==> config.mk <==
export PLATFORM = asap7
export DESIGN_NAME = func_sweeper
export DESIGN_NICKNAME = d
export VERILOG_FILES = /design/src/rtl/func_sweep_pkg.sv /design/src/rtl/settle_timer.sv /design/src/rtl/func_sweeper.sv
export SDC_FILE = /design/constraint.sdc
export NUM_CORES = 1
export LEC_CHECK = 0
export ABC_AREA = 0
export BUFFER_PORTS_ARGS = -buffer_cell BUFx2_ASAP7_75t_R
export CAP_MARGIN = 0
export CORE_ASPECT_RATIO = 0.9
export CORE_MARGIN = 1
export CORE_UTILIZATION = 55
export CORNER = TC
export CTS_CLUSTER_SIZE = 8
export DETAILED_ROUTE_END_ITERATION = 7
export PLACE_DENSITY = 0.81
export SYNTH_ARGS = -nofsm -noshare
export SYNTH_HDL_FRONTEND = slang
export SYNTH_SLANG_ARGS = --single-unit
export TNS_END_PERCENT = 5
==> constraint.sdc <==
# times in ps, capacitances in fF
create_clock -name clk -period 340 [get_ports clk]
set_clock_uncertainty 20 [all_clocks]
set_input_delay 34 -clock clk [delete_from_list [all_inputs] [get_ports clk]]
set_output_delay 34 -clock clk [all_outputs]
set_load 1 [all_outputs]
==> src/rtl/func_sweep_pkg.sv <==
// Shared types and sizes for the combinational-function sweeper.
// Index width, vector count and settle-counter width are fixed here.
package func_sweep_pkg;

    typedef enum logic [1:0] {
        IDLE   = 2'd0,
        SETTLE = 2'd1,
        SAMPLE = 2'd2,
        DONE   = 2'd3
    } sweep_state_t;

    localparam int VEC_COUNT = 8;
    localparam int IDX_W     = 3;
    localparam int CNT_W     = 8;

endpackage

==> src/rtl/settle_timer.sv <==
// Down-counter holding each test vector for a fixed settle time.
// It reloads on load and otherwise counts down to zero, where it stops.
module settle_timer
    import func_sweep_pkg::*;
(
    input  logic             clk,
    input  logic             reset,
    input  logic             load,
    input  logic [CNT_W-1:0] load_val,
    output logic             zero
);

    logic [CNT_W-1:0] cnt_q;
    logic [CNT_W-1:0] cnt_d;

    // next count: reload wins, otherwise decrement until zero
    always_comb begin
        cnt_d = cnt_q;
        if (load) begin
            cnt_d = load_val;
        end else if (cnt_q != {CNT_W{1'b0}}) begin
            cnt_d = cnt_q - {{(CNT_W-1){1'b0}}, 1'b1};
        end else begin
            cnt_d = cnt_q;
        end
    end

    // counter register
    always_ff @(posedge clk or posedge reset) begin
        if (reset) begin
            cnt_q <= {CNT_W{1'b0}};
        end else begin
            cnt_q <= cnt_d;
        end
    end

    assign zero = (cnt_q == {CNT_W{1'b0}});

endmodule

==> src/rtl/func_sweeper.sv <==
// Drives {a,b,c} through all 8 input vectors, captures y per vector into a
// truth table and compares the finished table against a golden value.
module func_sweeper
    import func_sweep_pkg::*;
#(
    parameter int unsigned SETTLE_CYCLES = 1,
    parameter logic [7:0]  EXPECTED      = 8'h31
) (
    input  logic       clk,
    input  logic       reset,
    input  logic       start,
    output logic       a,
    output logic       b,
    output logic       c,
    input  logic       y,
    output logic       busy,
    output logic       done,
    output logic [7:0] truth_table,
    output logic       match
);

    if ((SETTLE_CYCLES < 32'd1) || (SETTLE_CYCLES > 32'd255)) begin : g_bad_settle
        $error("func_sweeper: SETTLE_CYCLES must be in 1..255");
    end

    localparam logic [CNT_W-1:0] RELOAD   = CNT_W'(SETTLE_CYCLES - 32'd1);
    localparam logic [IDX_W-1:0] LAST_IDX = IDX_W'(VEC_COUNT - 1);
    localparam logic [IDX_W-1:0] IDX_ONE  = IDX_W'(1);

    sweep_state_t           state_q, state_d;
    logic [IDX_W-1:0]       idx_q, idx_d;
    logic [VEC_COUNT-1:0]   tt_q, tt_d;
    logic                   match_q, match_d;
    logic                   load_s;
    logic                   zero_s;

    settle_timer u_settle_timer (
        .clk      (clk),
        .reset    (reset),
        .load     (load_s),
        .load_val (RELOAD),
        .zero     (zero_s)
    );

    // sweep sequencing, vector stepping and capture
    always_comb begin
        state_d = state_q;
        idx_d   = idx_q;
        tt_d    = tt_q;
        match_d = match_q;
        load_s  = 1'b0;
        case (state_q)
            IDLE: begin
                if (start) begin
                    idx_d   = {IDX_W{1'b0}};
                    tt_d    = {VEC_COUNT{1'b0}};
                    match_d = 1'b0;
                    load_s  = 1'b1;
                    state_d = SETTLE;
                end else begin
                    state_d = IDLE;
                end
            end
            SETTLE: begin
                if (zero_s) begin
                    state_d = SAMPLE;
                end else begin
                    state_d = SETTLE;
                end
            end
            SAMPLE: begin
                tt_d[idx_q] = y;
                // the final vector's bit is not yet in tt_q, so compare with y spliced in
                if (idx_q == LAST_IDX) begin
                    idx_d   = {IDX_W{1'b0}};
                    match_d = ({y, tt_q[VEC_COUNT-2:0]} == EXPECTED);
                    state_d = DONE;
                end else begin
                    idx_d   = idx_q + IDX_ONE;
                    load_s  = 1'b1;
                    state_d = SETTLE;
                end
            end
            DONE: begin
                state_d = IDLE;
            end
            default: begin
                state_d = IDLE;
            end
        endcase
    end

    // state, index and result registers
    always_ff @(posedge clk or posedge reset) begin
        if (reset) begin
            state_q <= IDLE;
            idx_q   <= {IDX_W{1'b0}};
            tt_q    <= {VEC_COUNT{1'b0}};
            match_q <= 1'b0;
        end else begin
            state_q <= state_d;
            idx_q   <= idx_d;
            tt_q    <= tt_d;
            match_q <= match_d;
        end
    end

    assign {a, b, c}   = idx_q;
    assign busy        = (state_q == SETTLE) || (state_q == SAMPLE);
    assign done        = (state_q == DONE);
    assign truth_table = tt_q;
    assign match       = match_q;

endmodule

==> impl_metrics.ini, run 1 <==
[outcome]
status = completed

[synthesis]
synthArstFlopShare = 1.00
synth_area_per_cell_sq_um = 0.141
synth_area_leaders = DFFASRHQNx1 47%, OA21x2 6.8%, NOR2x1 4.9%, AND3x1 4.4%, INVx1 4.4%
synth_cell_types = 27
synthCells = 127
synth_most_common_cell = DFFASRHQNx1
yosysTopAreaCell = DFFASRHQNx1
yosys_warnings = 1
synthTopCellsByCount = 22 x DFFASRHQNx1, 18 x INVx1, 12 x OA21x2
netlist_area_sq_um = 17.9
synth_top_area_share = 0.466
yosysSeqAreaShare = 0.466
synth_ff_type = DFFASRHQNx1
ys_seq_elements = 22

[timing]
rsz0062_at_grt = false
period_share = 0.937
period_minus_slack_ps = 319
final-max-slew-violation-count = 0
hold_ws_ps = 4.80
fmax_mhz = 3140
setup_tns_ps = 0
finalSetupViolations = 0
tightest_slew_ps = 181
slew_headroom = 0.433
hold_violations = 0

[grt]
grt_max_degree = 23
grt.total_usage = 0.0621
grt_pass1_wl_um = 499
grt_overflow = 0
grt_pass1_vias = 1138

[setup_path]
crit_start = state_q[1]$_DFF_PP0_
critical-path-max-stage-delay_ps = 100
crit_arrival_ps = 265
crit_type = flop to output port
required_ps = 286
crit_fanout = 11
timing.rr.start = state_q[1]$_DFF_PP0_
cp_slowest_cell = DFFASRHQNx1
worstSetupEndpointType = output port
path_cells = INVx1 -> AND2x2 -> OR2x2 -> BUFx2
r2r_slack_ps = 59
rr_worst_depth = 4
reg2reg_to = truth_table[1]$_DFFE_PP0P_
setup.worst_path.end = busy
crit_path_start_kind = flop

[floorplan]
core_area_sq_um = 30.5
die_w_um = 8.01
initial_utilization = 0.588
fp-row-count = 19
die_area_sq_um = 59.4
pin_count = 18
die_y_um = 7.41

[power]
p_leak_nw = 14.6
p_per_area_nw_per_um2 = 12500
irDropWorstVdd_mv = 3.43

[clock_network]
clk_latency_ps = 48
cts.clk_slew.worst_paths_ps = 39
cts_buffers = 3
max-clock-path-buffers = 2
cts.sinks = 22
post-cts-setup-buffers = 0
cts_max_level = 1
cts_root_buf = BUFx2
cts_tree = done

[placement]
dpl.hpwl_um = 230
io_buffers = 17
routabilityCongestion = 0.504

[final_layout]
nets = 170
fillers = 161
drive_above_1_share = 0.315
num_antenna_cells = 0
area_growth_pct = 17.6

[route]
detail_route.wl_per_cell_um = 1.47
vias = 1282
remaining_drc_errors = 0
wirelength_um = 299
dr.pass1.iters = 2
ant_nets = 0
vias_per_cell = 6.32
drt_iter0_drc = 19

[run]
drv_cap = 0

[hold_path]
hold_class = input pin to async pin
[layer usage]
| metal | up-vias | wire length [um] | track usage | share of wire |
|---|---|---|---|---|
| M1 | 488 | - | - | - |
| M4 | 12 | 30 | 0.0150 | 0.10 |
| M3 | 80 | 143 | 0.113 | 0.48 |
| M6 | 0 | 0 | 0 | 0 |
| M7 | - | 0 | 0 | 0 |
| M5 | 0 | 8 | 0.0192 | 0.027 |
| M2 | 702 | 116 | 0.158 | 0.39 |
[flip-flops by register name, indices dropped and copies added, names as in the netlist]
name	count
u_settle_timer.cnt_q	8
truth_table	8
idx_q	3
state_q	2
match	1
[final cells by class]
type                    instances  area [sq um]  area share
flip-flops and latches         22          8.34       0.396
multi-input cells              79          8.08       0.384
repair buffers                 19          1.39      0.0658
well taps                      38          1.11      0.0526
tie cells                      22         0.962      0.0457
inverters                      19         0.889      0.0422
clock buffers                   3         0.219      0.0104
clock inverters                 1        0.0729     0.00346
[metrics by stage]
stage / cell area [sq um] / instances / power, mW / setup WS, ps / util
5_1_grt: 21.1 / 203 / 0.273 / 12.4 / 0.691
3_3_place_gp: 20.6 / 197 / 0.228 / 63.4 / 0.677
2_1_floorplan: 18.8 / 148 / 0.218 / 85.9 / -
6_report: 21.1 / 203 / 0.263 / 21.5 / 0.691
4_1_cts: 21.1 / 203 / 0.263 / 21.5 / 0.691
3_5_place_dp: 20.6 / 197 / 0.230 / 59.3 / 0.677
[how the worst min path moves through the flow]
| stage | slack (ps) | start | end |
|---|---|---|---|
| CTS | 6 | reset | truth_table[3]$_DFFE_PP0P_ |
| global route | 8 | y | truth_table[0]$_DFFE_PP0P_ |
| detailed placement | 39 | match$_DFFE_PP0P_ | match$_DFFE_PP0P_ |
| finish | 5 | reset | truth_table[5]$_DFFE_PP0P_ |
| global placement | 37 | match$_DFFE_PP0P_ | match$_DFFE_PP0P_ |
| floorplan | 35 | match$_DFFE_PP0P_ | match$_DFFE_PP0P_ |
[power breakdown]
| group | leakage (nW) | internal, mW | total (mW) | switching (mW) |
|---|---|---|---|---|
| logic | 11.0 | 0.0606 | 0.125 | 0.0645 |
| clock network | 0.281 | 0.0104 | 0.0344 | 0.0240 |
| registers | 3.26 | 0.0744 | 0.104 | 0.0293 |
| total | 14.6 | 0.145 | 0.263 | 0.118 |
[placed cells by master (no fill, tap or decap)]
master,Yosys,final
OAI21x1,3,3
INVx1,18,18
OA21x2,12,12
AO21x1,4,4
AO32x1,2,2
AND5x1,1,1
NAND2x1,3,3
NOR2x1,10,10
AND4x2,1,1
AOI211x1,4,4
OA211x2,2,2
OR5x1,3,3
OR2x2,4,4
DFFASRHQNx1,22,22
AND4x1,1,1
INVx3,0,1
OR3x1,2,2
BUFx2,2,22
OR4x1,6,6
AOI21x1,2,2
AND2x2,8,8
INVx5,1,1
TIEHIx1,1,22
XNOR2x2,1,1
AND3x1,9,9
OAI22x1,1,1
[cells by family (layout without fill, tap and decap cells)]
family	after synthesis	after routing	synth area share
flops	22	22	0.466
buf+inv	25	42	0.0806
compound gates	30	30	0.194
simple gates	48	48	0.248
other cells	1	22	0.00244
xor+xnor	1	1	0.00896
[what timing repair did]
item                                   CTS  global route
resized for setup                        0             0
hold buffers                             2             0
endpoints found under the hold margin    5             0
[critical path, delay by kind of cell (launching register included)]
| kind | cells | cell delay, ps |
|---|---|---|
| flip-flops | 1 | 100 |
| buffers and inverters | 2 | 58 |
| AND/OR/NAND/NOR | 2 | 57 |
(Power assumes the default switching activity.)
==> inputs of run 2 (changes only) <==
--- a/config.mk
+++ b/config.mk
@@ -17,5 +17,7 @@
 export PLACE_DENSITY = 0.81
 export SYNTH_ARGS = -nofsm -noshare
 export SYNTH_HDL_FRONTEND = slang
+export SYNTH_HIERARCHICAL = 1
+export SYNTH_MINIMUM_KEEP_SIZE = 0
 export SYNTH_SLANG_ARGS = --single-unit
 export TNS_END_PERCENT = 5
==> run 2 against run 1 <==
Largest cell class is now multi-input gates; maximum frequency is 7.8% higher; largest power group unchanged; global-route usage is 0.25 points higher; die area up 4.5%; register-to-register slack got worse by 15 ps; design area up 8.2%; clock power down 3%; final cell count rose by 9.9%; critical path depth increased by 2; sequential share of layout area down 3.0 points; worst setup slack gained 23 ps; area after synthesis up 6.2%; flip-flop and latch count unchanged.
==> impl_metrics.ini, run 2 <==
[floorplan]
core_area_sq_um = 33.2
initial_utilization = 0.572
fp-row-count = 20
die_w_um = 8.20
die_y_um = 7.58
die_area_sq_um = 62.1
pin_count = 18

[grt]
grt_pass1_wl_um = 517
grt.total_usage = 0.0646
grt_max_degree = 15
grt_pass1_vias = 1173
grt_overflow = 0

[timing]
finalSetupViolations = 0
slew_headroom = 0.629
period_minus_slack_ps = 295
tightest_slew_ps = 119
rsz0062_at_grt = false
setup_tns_ps = 0
final-max-slew-violation-count = 0
hold_violations = 0
hold_ws_ps = 5.57
period_share = 0.869
fmax_mhz = 3390

[setup_path]
crit_type = flop to flop
crit_fanout = 12
worstSetupEndpointType = flop
r2r_slack_ps = 45
crit_path_start_kind = flop
crit_arrival_ps = 311
required_ps = 356

[power]
irDropWorstVdd_mv = 2.93
p_leak_nw = 16.0
pwr-share-clk = 0.124
p_int_mw = 0.163
seqPwrFrac = 0.407
switching_share = 0.396
report.power.total_mw = 0.270
p_comb_frac = 0.469
p_per_area_nw_per_um2 = 11900
p_sw_mw = 0.107

[route]
wl_m4_um = 23
vias_per_cell = 5.85
drt_iter0_drc = 12
drt-m2-wl_um = 128
wirelength_um = 313
vias = 1304
dr_wl_m3_um = 152
ant_nets = 0
remaining_drc_errors = 0
detail_route.wl_per_cell_um = 1.40
dr.pass1.iters = 2

[synthesis]
yosysSeqAreaShare = 0.439
ys_seq_elements = 22
synth_ff_type = DFFASRHQNx1
synth_cell_types = 31
synthCells = 133
synthArstFlopShare = 1.00
synthTopCellsByCount = 22 x DFFASRHQNx1, 17 x INVx1, 9 x AND3x1
synth_area_leaders = DFFASRHQNx1 44%, AOI211x1 5.5%, AND3x1 4.1%, AO22x1 4.1%, INVx1 3.9%
synth_most_common_cell = DFFASRHQNx1
netlist_area_sq_um = 19.0
yosys_warnings = 33
synth_top_area_share = 0.439
synth_area_per_cell_sq_um = 0.143
yosysTopAreaCell = DFFASRHQNx1

[hold_path]
hold_class = input pin to async pin

[final_layout]
final_cell_mix = 24 x BUFx2, 22 x DFFASRHQNx1, 22 x TIEHIx1
nets = 188
area_growth_pct = 19.9
drive_above_1_share = 0.317
num_antenna_cells = 0
utilization = 0.686
layout_commonest_cell = BUFx2
final_area_sq_um = 22.8

[placement]
routabilityCongestion = 0.486
dpl.hpwl_um = 258
placed_cell_area_sq_um = 22.2
io_buffers = 17

[clock_network]
clk_latency_ps = 48
cts_tree = done
cts_root_buf = BUFx2
post-cts-setup-buffers = 0
cts_buffers = 3
cts.sinks = 22
cts.clk_slew.worst_paths_ps = 38
cts_max_level = 1
max-clock-path-buffers = 2

[outcome]
status = completed

[run]
drv_cap = 0
==> run 2: cell count changes in the layout (fill, tap and decap cells not counted), moves of 3 or more <==
cell,change
TIELOx1,+8
OR4x1,-4
OAI21x1,-3
BUFx3,+5
AND4x1,+4
INVx2,+3
AO22x1,+6
NOR2x1,-3
OA21x2,-10
AO21x1,+3
==> run 2: final timing paths <==
kind / from / end / cells past startpoint
max: state_q[1]$_DFF_PP0_ / u_settle_timer/cnt_q[6]$_DFFE_PP0P_ / 6
min: reset / state_q[1]$_DFF_PP0_ / 3
max reg2reg: state_q[1]$_DFF_PP0_ / u_settle_timer/cnt_q[6]$_DFFE_PP0P_ / 6
min reg2reg: truth_table[7]$_DFFE_PP0P_ / truth_table[7]$_DFFE_PP0P_ / 2
max in group asynchronous: reset / match$_DFFE_PP0P_ / 3
min in group clk: y / truth_table[0]$_DFFE_PP0P_ / 4
==> run 2: cells by family after synthesis <==
group	after synthesis	share of synthesized area
flip-flops	22	0.439
AND/OR/NAND/NOR	46	0.222
other	3	0.00690
XOR/XNOR	3	0.0253
AO/OA/AOI/OAI	31	0.211
buffers and inverters	28	0.0966
==> run 2: layout make-up <==
cell class,instances,area [sq um]
fillers,173,10.5
multi-input cells,80,8.70
flip-flops and latches,22,8.34
repair buffers,26,1.97
tie cells,30,1.31
well taps,40,1.17
inverters,21,1.01
clock buffers,3,0.219
clock inverters,1,0.0729
==> run 2: per-stage QoR <==
step / setup WS, ps / std cells
4_1_cts: 47.2 / 222
6_report: 44.7 / 223
2_1_floorplan: 69.0 / 160
3_5_place_dp: 49.9 / 215
3_3_place_gp: 58.9 / 215
5_1_grt: 38.6 / 223
==> run 2: what timing repair did <==
action,in CTS,in global routing
hold buffers,3,1
endpoints found under the hold margin,25,1
resized for setup,0,0
==> run 2: critical path, cell delays in order, from the launching register on <==
cell and delay (ps):
DFFASRHQNx1 87, INVx4 16, OA21x2 35, AND2x2 39, INVx1 19, AND5x1 42
AO221x2 23
==> run 2: power by group through the flow <==
stage	registers, mW	logic, mW	clock network, mW
finish	0.110	0.127	0.0335
global route	0.112	0.133	0.0363
CTS	0.110	0.127	0.0341
detailed placement	0.112	0.125	0
global placement	0.111	0.124	0
floorplan	0.110	0.115	0
==> run 2: routing by layer <==
metal,share of wire,up-vias,GRT usage
M6,0,0,0
M2,0.41,702,0.153
M4,0.073,10,0.0167
M1,-,520,-
M5,0.022,0,0.0160
M3,0.49,72,0.131
M7,0,-,0
==> inputs of run 3 (changes only) <==
--- a/config.mk
+++ b/config.mk
@@ -7,7 +7,7 @@
 export LEC_CHECK = 0
 export ABC_AREA = 0
 export BUFFER_PORTS_ARGS = -buffer_cell BUFx2_ASAP7_75t_R
-export CAP_MARGIN = 0
+export CAP_MARGIN = 20
 export CORE_ASPECT_RATIO = 0.9
 export CORE_MARGIN = 1
 export CORE_UTILIZATION = 55
@@ -15,6 +15,7 @@
 export CTS_CLUSTER_SIZE = 8
 export DETAILED_ROUTE_END_ITERATION = 7
 export PLACE_DENSITY = 0.81
+export RECOVER_POWER = 100
 export SYNTH_ARGS = -nofsm -noshare
 export SYNTH_HDL_FRONTEND = slang
 export SYNTH_HIERARCHICAL = 1
==> run 3 against run 2 <==
Worst hold slack barely moved; worst setup slack got worse by 1.1 ps; final cell count did not move; largest power group unchanged; flip-flop and latch count did not move; utilization fell by 0.26 points; routed wire length rose by 0.32%; global-route usage did not move; critical path type is now flop to output port; design area fell by 0.38%; combinational power barely moved; non-clock buffer count did not move; clock-buffer cell count did not move.
==> impl_metrics.ini, run 3 (synthesis results as in run 2) <==
[outcome]
status = completed

[power]
seqPwrFrac = 0.410
report.power.total_mw = 0.268
p_per_area_nw_per_um2 = 11800
switching_share = 0.398
irDropWorstVdd_mv = 2.89
pwr-share-clk = 0.125
p_leak_nw = 15.7
p_comb_frac = 0.465
p_int_mw = 0.162
p_sw_mw = 0.107

[timing]
fmax_mhz = 3370
setup_ws_ps = 43.6
period_minus_slack_ps = 296
final-max-slew-violation-count = 0
setup_tns_ps = 0
finalSetupViolations = 0
period_share = 0.872
slew_headroom = 0.629
rsz0062_at_grt = false
tightest_slew_ps = 119
hold_violations = 0

[grt]
grt_pass1_vias = 1173
grt_overflow = 0
grt_pass1_wl_um = 517
grt.total_usage = 0.0646
grt_max_degree = 15

[setup_path]
worstSetupEndpointType = output port
critPathMostFrequentCell = BUFx2
critPathBufInv = 2
crit_type = flop to output port
crit_fanout = 5
cp_top_family = flip-flops
required_ps = 286
crit_path_start_kind = flop
critical-path-max-stage-delay_ps = 88
cp_slowest_cell = DFFASRHQNx1
crit_arrival_ps = 242
path_cells = BUFx2 -> AND2x2 -> OR2x2 -> BUFx2

[floorplan]
die_area_sq_um = 62.1
die_y_um = 7.58
fp-row-count = 20
pin_count = 18
die_w_um = 8.20
initial_utilization = 0.572
core_area_sq_um = 33.2

[placement]
io_buffers = 17
placed_cell_area_sq_um = 22.2
place_ws_ps = 49.9
dpl.hpwl_um = 258
routabilityCongestion = 0.486

[clock_network]
cts_buffers = 3
clk_latency_ps = 48
cts_tree = done
cts_root_buf = BUFx2
cts_resized = 0
cts.sinks = 22
cts_max_level = 1
max-clock-path-buffers = 2
cts.clk_slew.worst_paths_ps = 38

[final_layout]
layout_commonest_cell = BUFx2
final_cell_mix = 29 x BUFx2, 22 x DFFASRHQNx1, 22 x TIEHIx1
num_antenna_cells = 0
area_growth_pct = 19.4
nets = 188
fillers = 178
drive_above_1_share = 0.311
ff_latch_area_sq_um = 8.34
multi_input_area_sq_um = 8.70
final_area_sq_um = 22.7

[route]
wl_m4_um = 25
vias = 1313
drt-m2-wl_um = 127
detail_route.wl_per_cell_um = 1.41
vias_per_cell = 5.89
dr.pass1.iters = 2
ant_nets = 0
dr_wl_m3_um = 153
drt_iter0_drc = 9
wirelength_um = 314
remaining_drc_errors = 0

[run]
drv_cap = 0

[hold_path]
hold_class = input pin to async pin
## run 3: cell types whose count changed in the layout (fill, tap and decap cells not counted)
cell and delta:
BUFx2 +5, INVx2 -1, INVx1 +1, BUFx3 -5
## run 3: power groups by stage
stage               combinational [mW]  sequential [mW]  clock [mW]
global placement                 0.124            0.111           0
global route                     0.131            0.111      0.0363
floorplan                        0.115            0.110           0
finish                           0.125            0.110      0.0335
CTS                              0.127            0.110      0.0341
detailed placement               0.125            0.112           0
## run 3: area by class of cell
cell class                 count  share of cell area
inverter                      21              0.0437
tap                           40              0.0514
sequential                    22               0.367
multi-input combinational     80               0.383
clock buffer                   3             0.00963
clock inverter                 1             0.00321
timing repair buffer          26              0.0835
tie                           30              0.0578
## run 3: through the flow
stage | cells | utilization | hold WS [ps]
after detailed placement | 215 | 0.668 | 31.9
after floorplan | 160 | - | 9.58
after global placement | 215 | 0.668 | 31.9
final | 223 | 0.683 | 5.56
after CTS | 222 | 0.683 | 0.0587
after global routing | 223 | 0.683 | 8.02
## run 3: worst paths after layout
check                                                start                                  end  slack [ps]  depth (start not counted)
worst max-delay path                  state_q[1]$_DFF_PP0_                                 busy          44                          4
worst min-delay path                                 reset                 state_q[1]$_DFF_PP0_           6                          3
worst max register to register        state_q[1]$_DFF_PP0_  u_settle_timer/cnt_q[6]$_DFFE_PP0P_          45                          6
worst min register to register  truth_table[7]$_DFFE_PP0P_           truth_table[7]$_DFFE_PP0P_          46                          2
max in group asynchronous                            reset                    match$_DFFE_PP0P_         266                          3
min in group clk                                         y           truth_table[0]$_DFFE_PP0P_           8                          4
## run 3: worst register-to-register path: stages (launching register included)
cell,delay (ps)
DFFASRHQNx1,86
INVx4,17
OA21x2,35
AND2x2,40
INVx1,20
AND5x1,42
AO221x2,23
## run 3: per-layer routing
| layer | global-route usage | part of all wire |
|---|---|---|
| M7 | 0 | 0 |
| M5 | 0.0160 | 0.022 |
| M2 | 0.153 | 0.40 |
| M6 | 0 | 0 |
| M4 | 0.0167 | 0.080 |
| M3 | 0.131 | 0.49 |
## run 3: timing repair
action,4_1_cts,5_1_grt
hold buffers,3,1
setup buffers,0,0
endpoints found under the hold margin,25,1
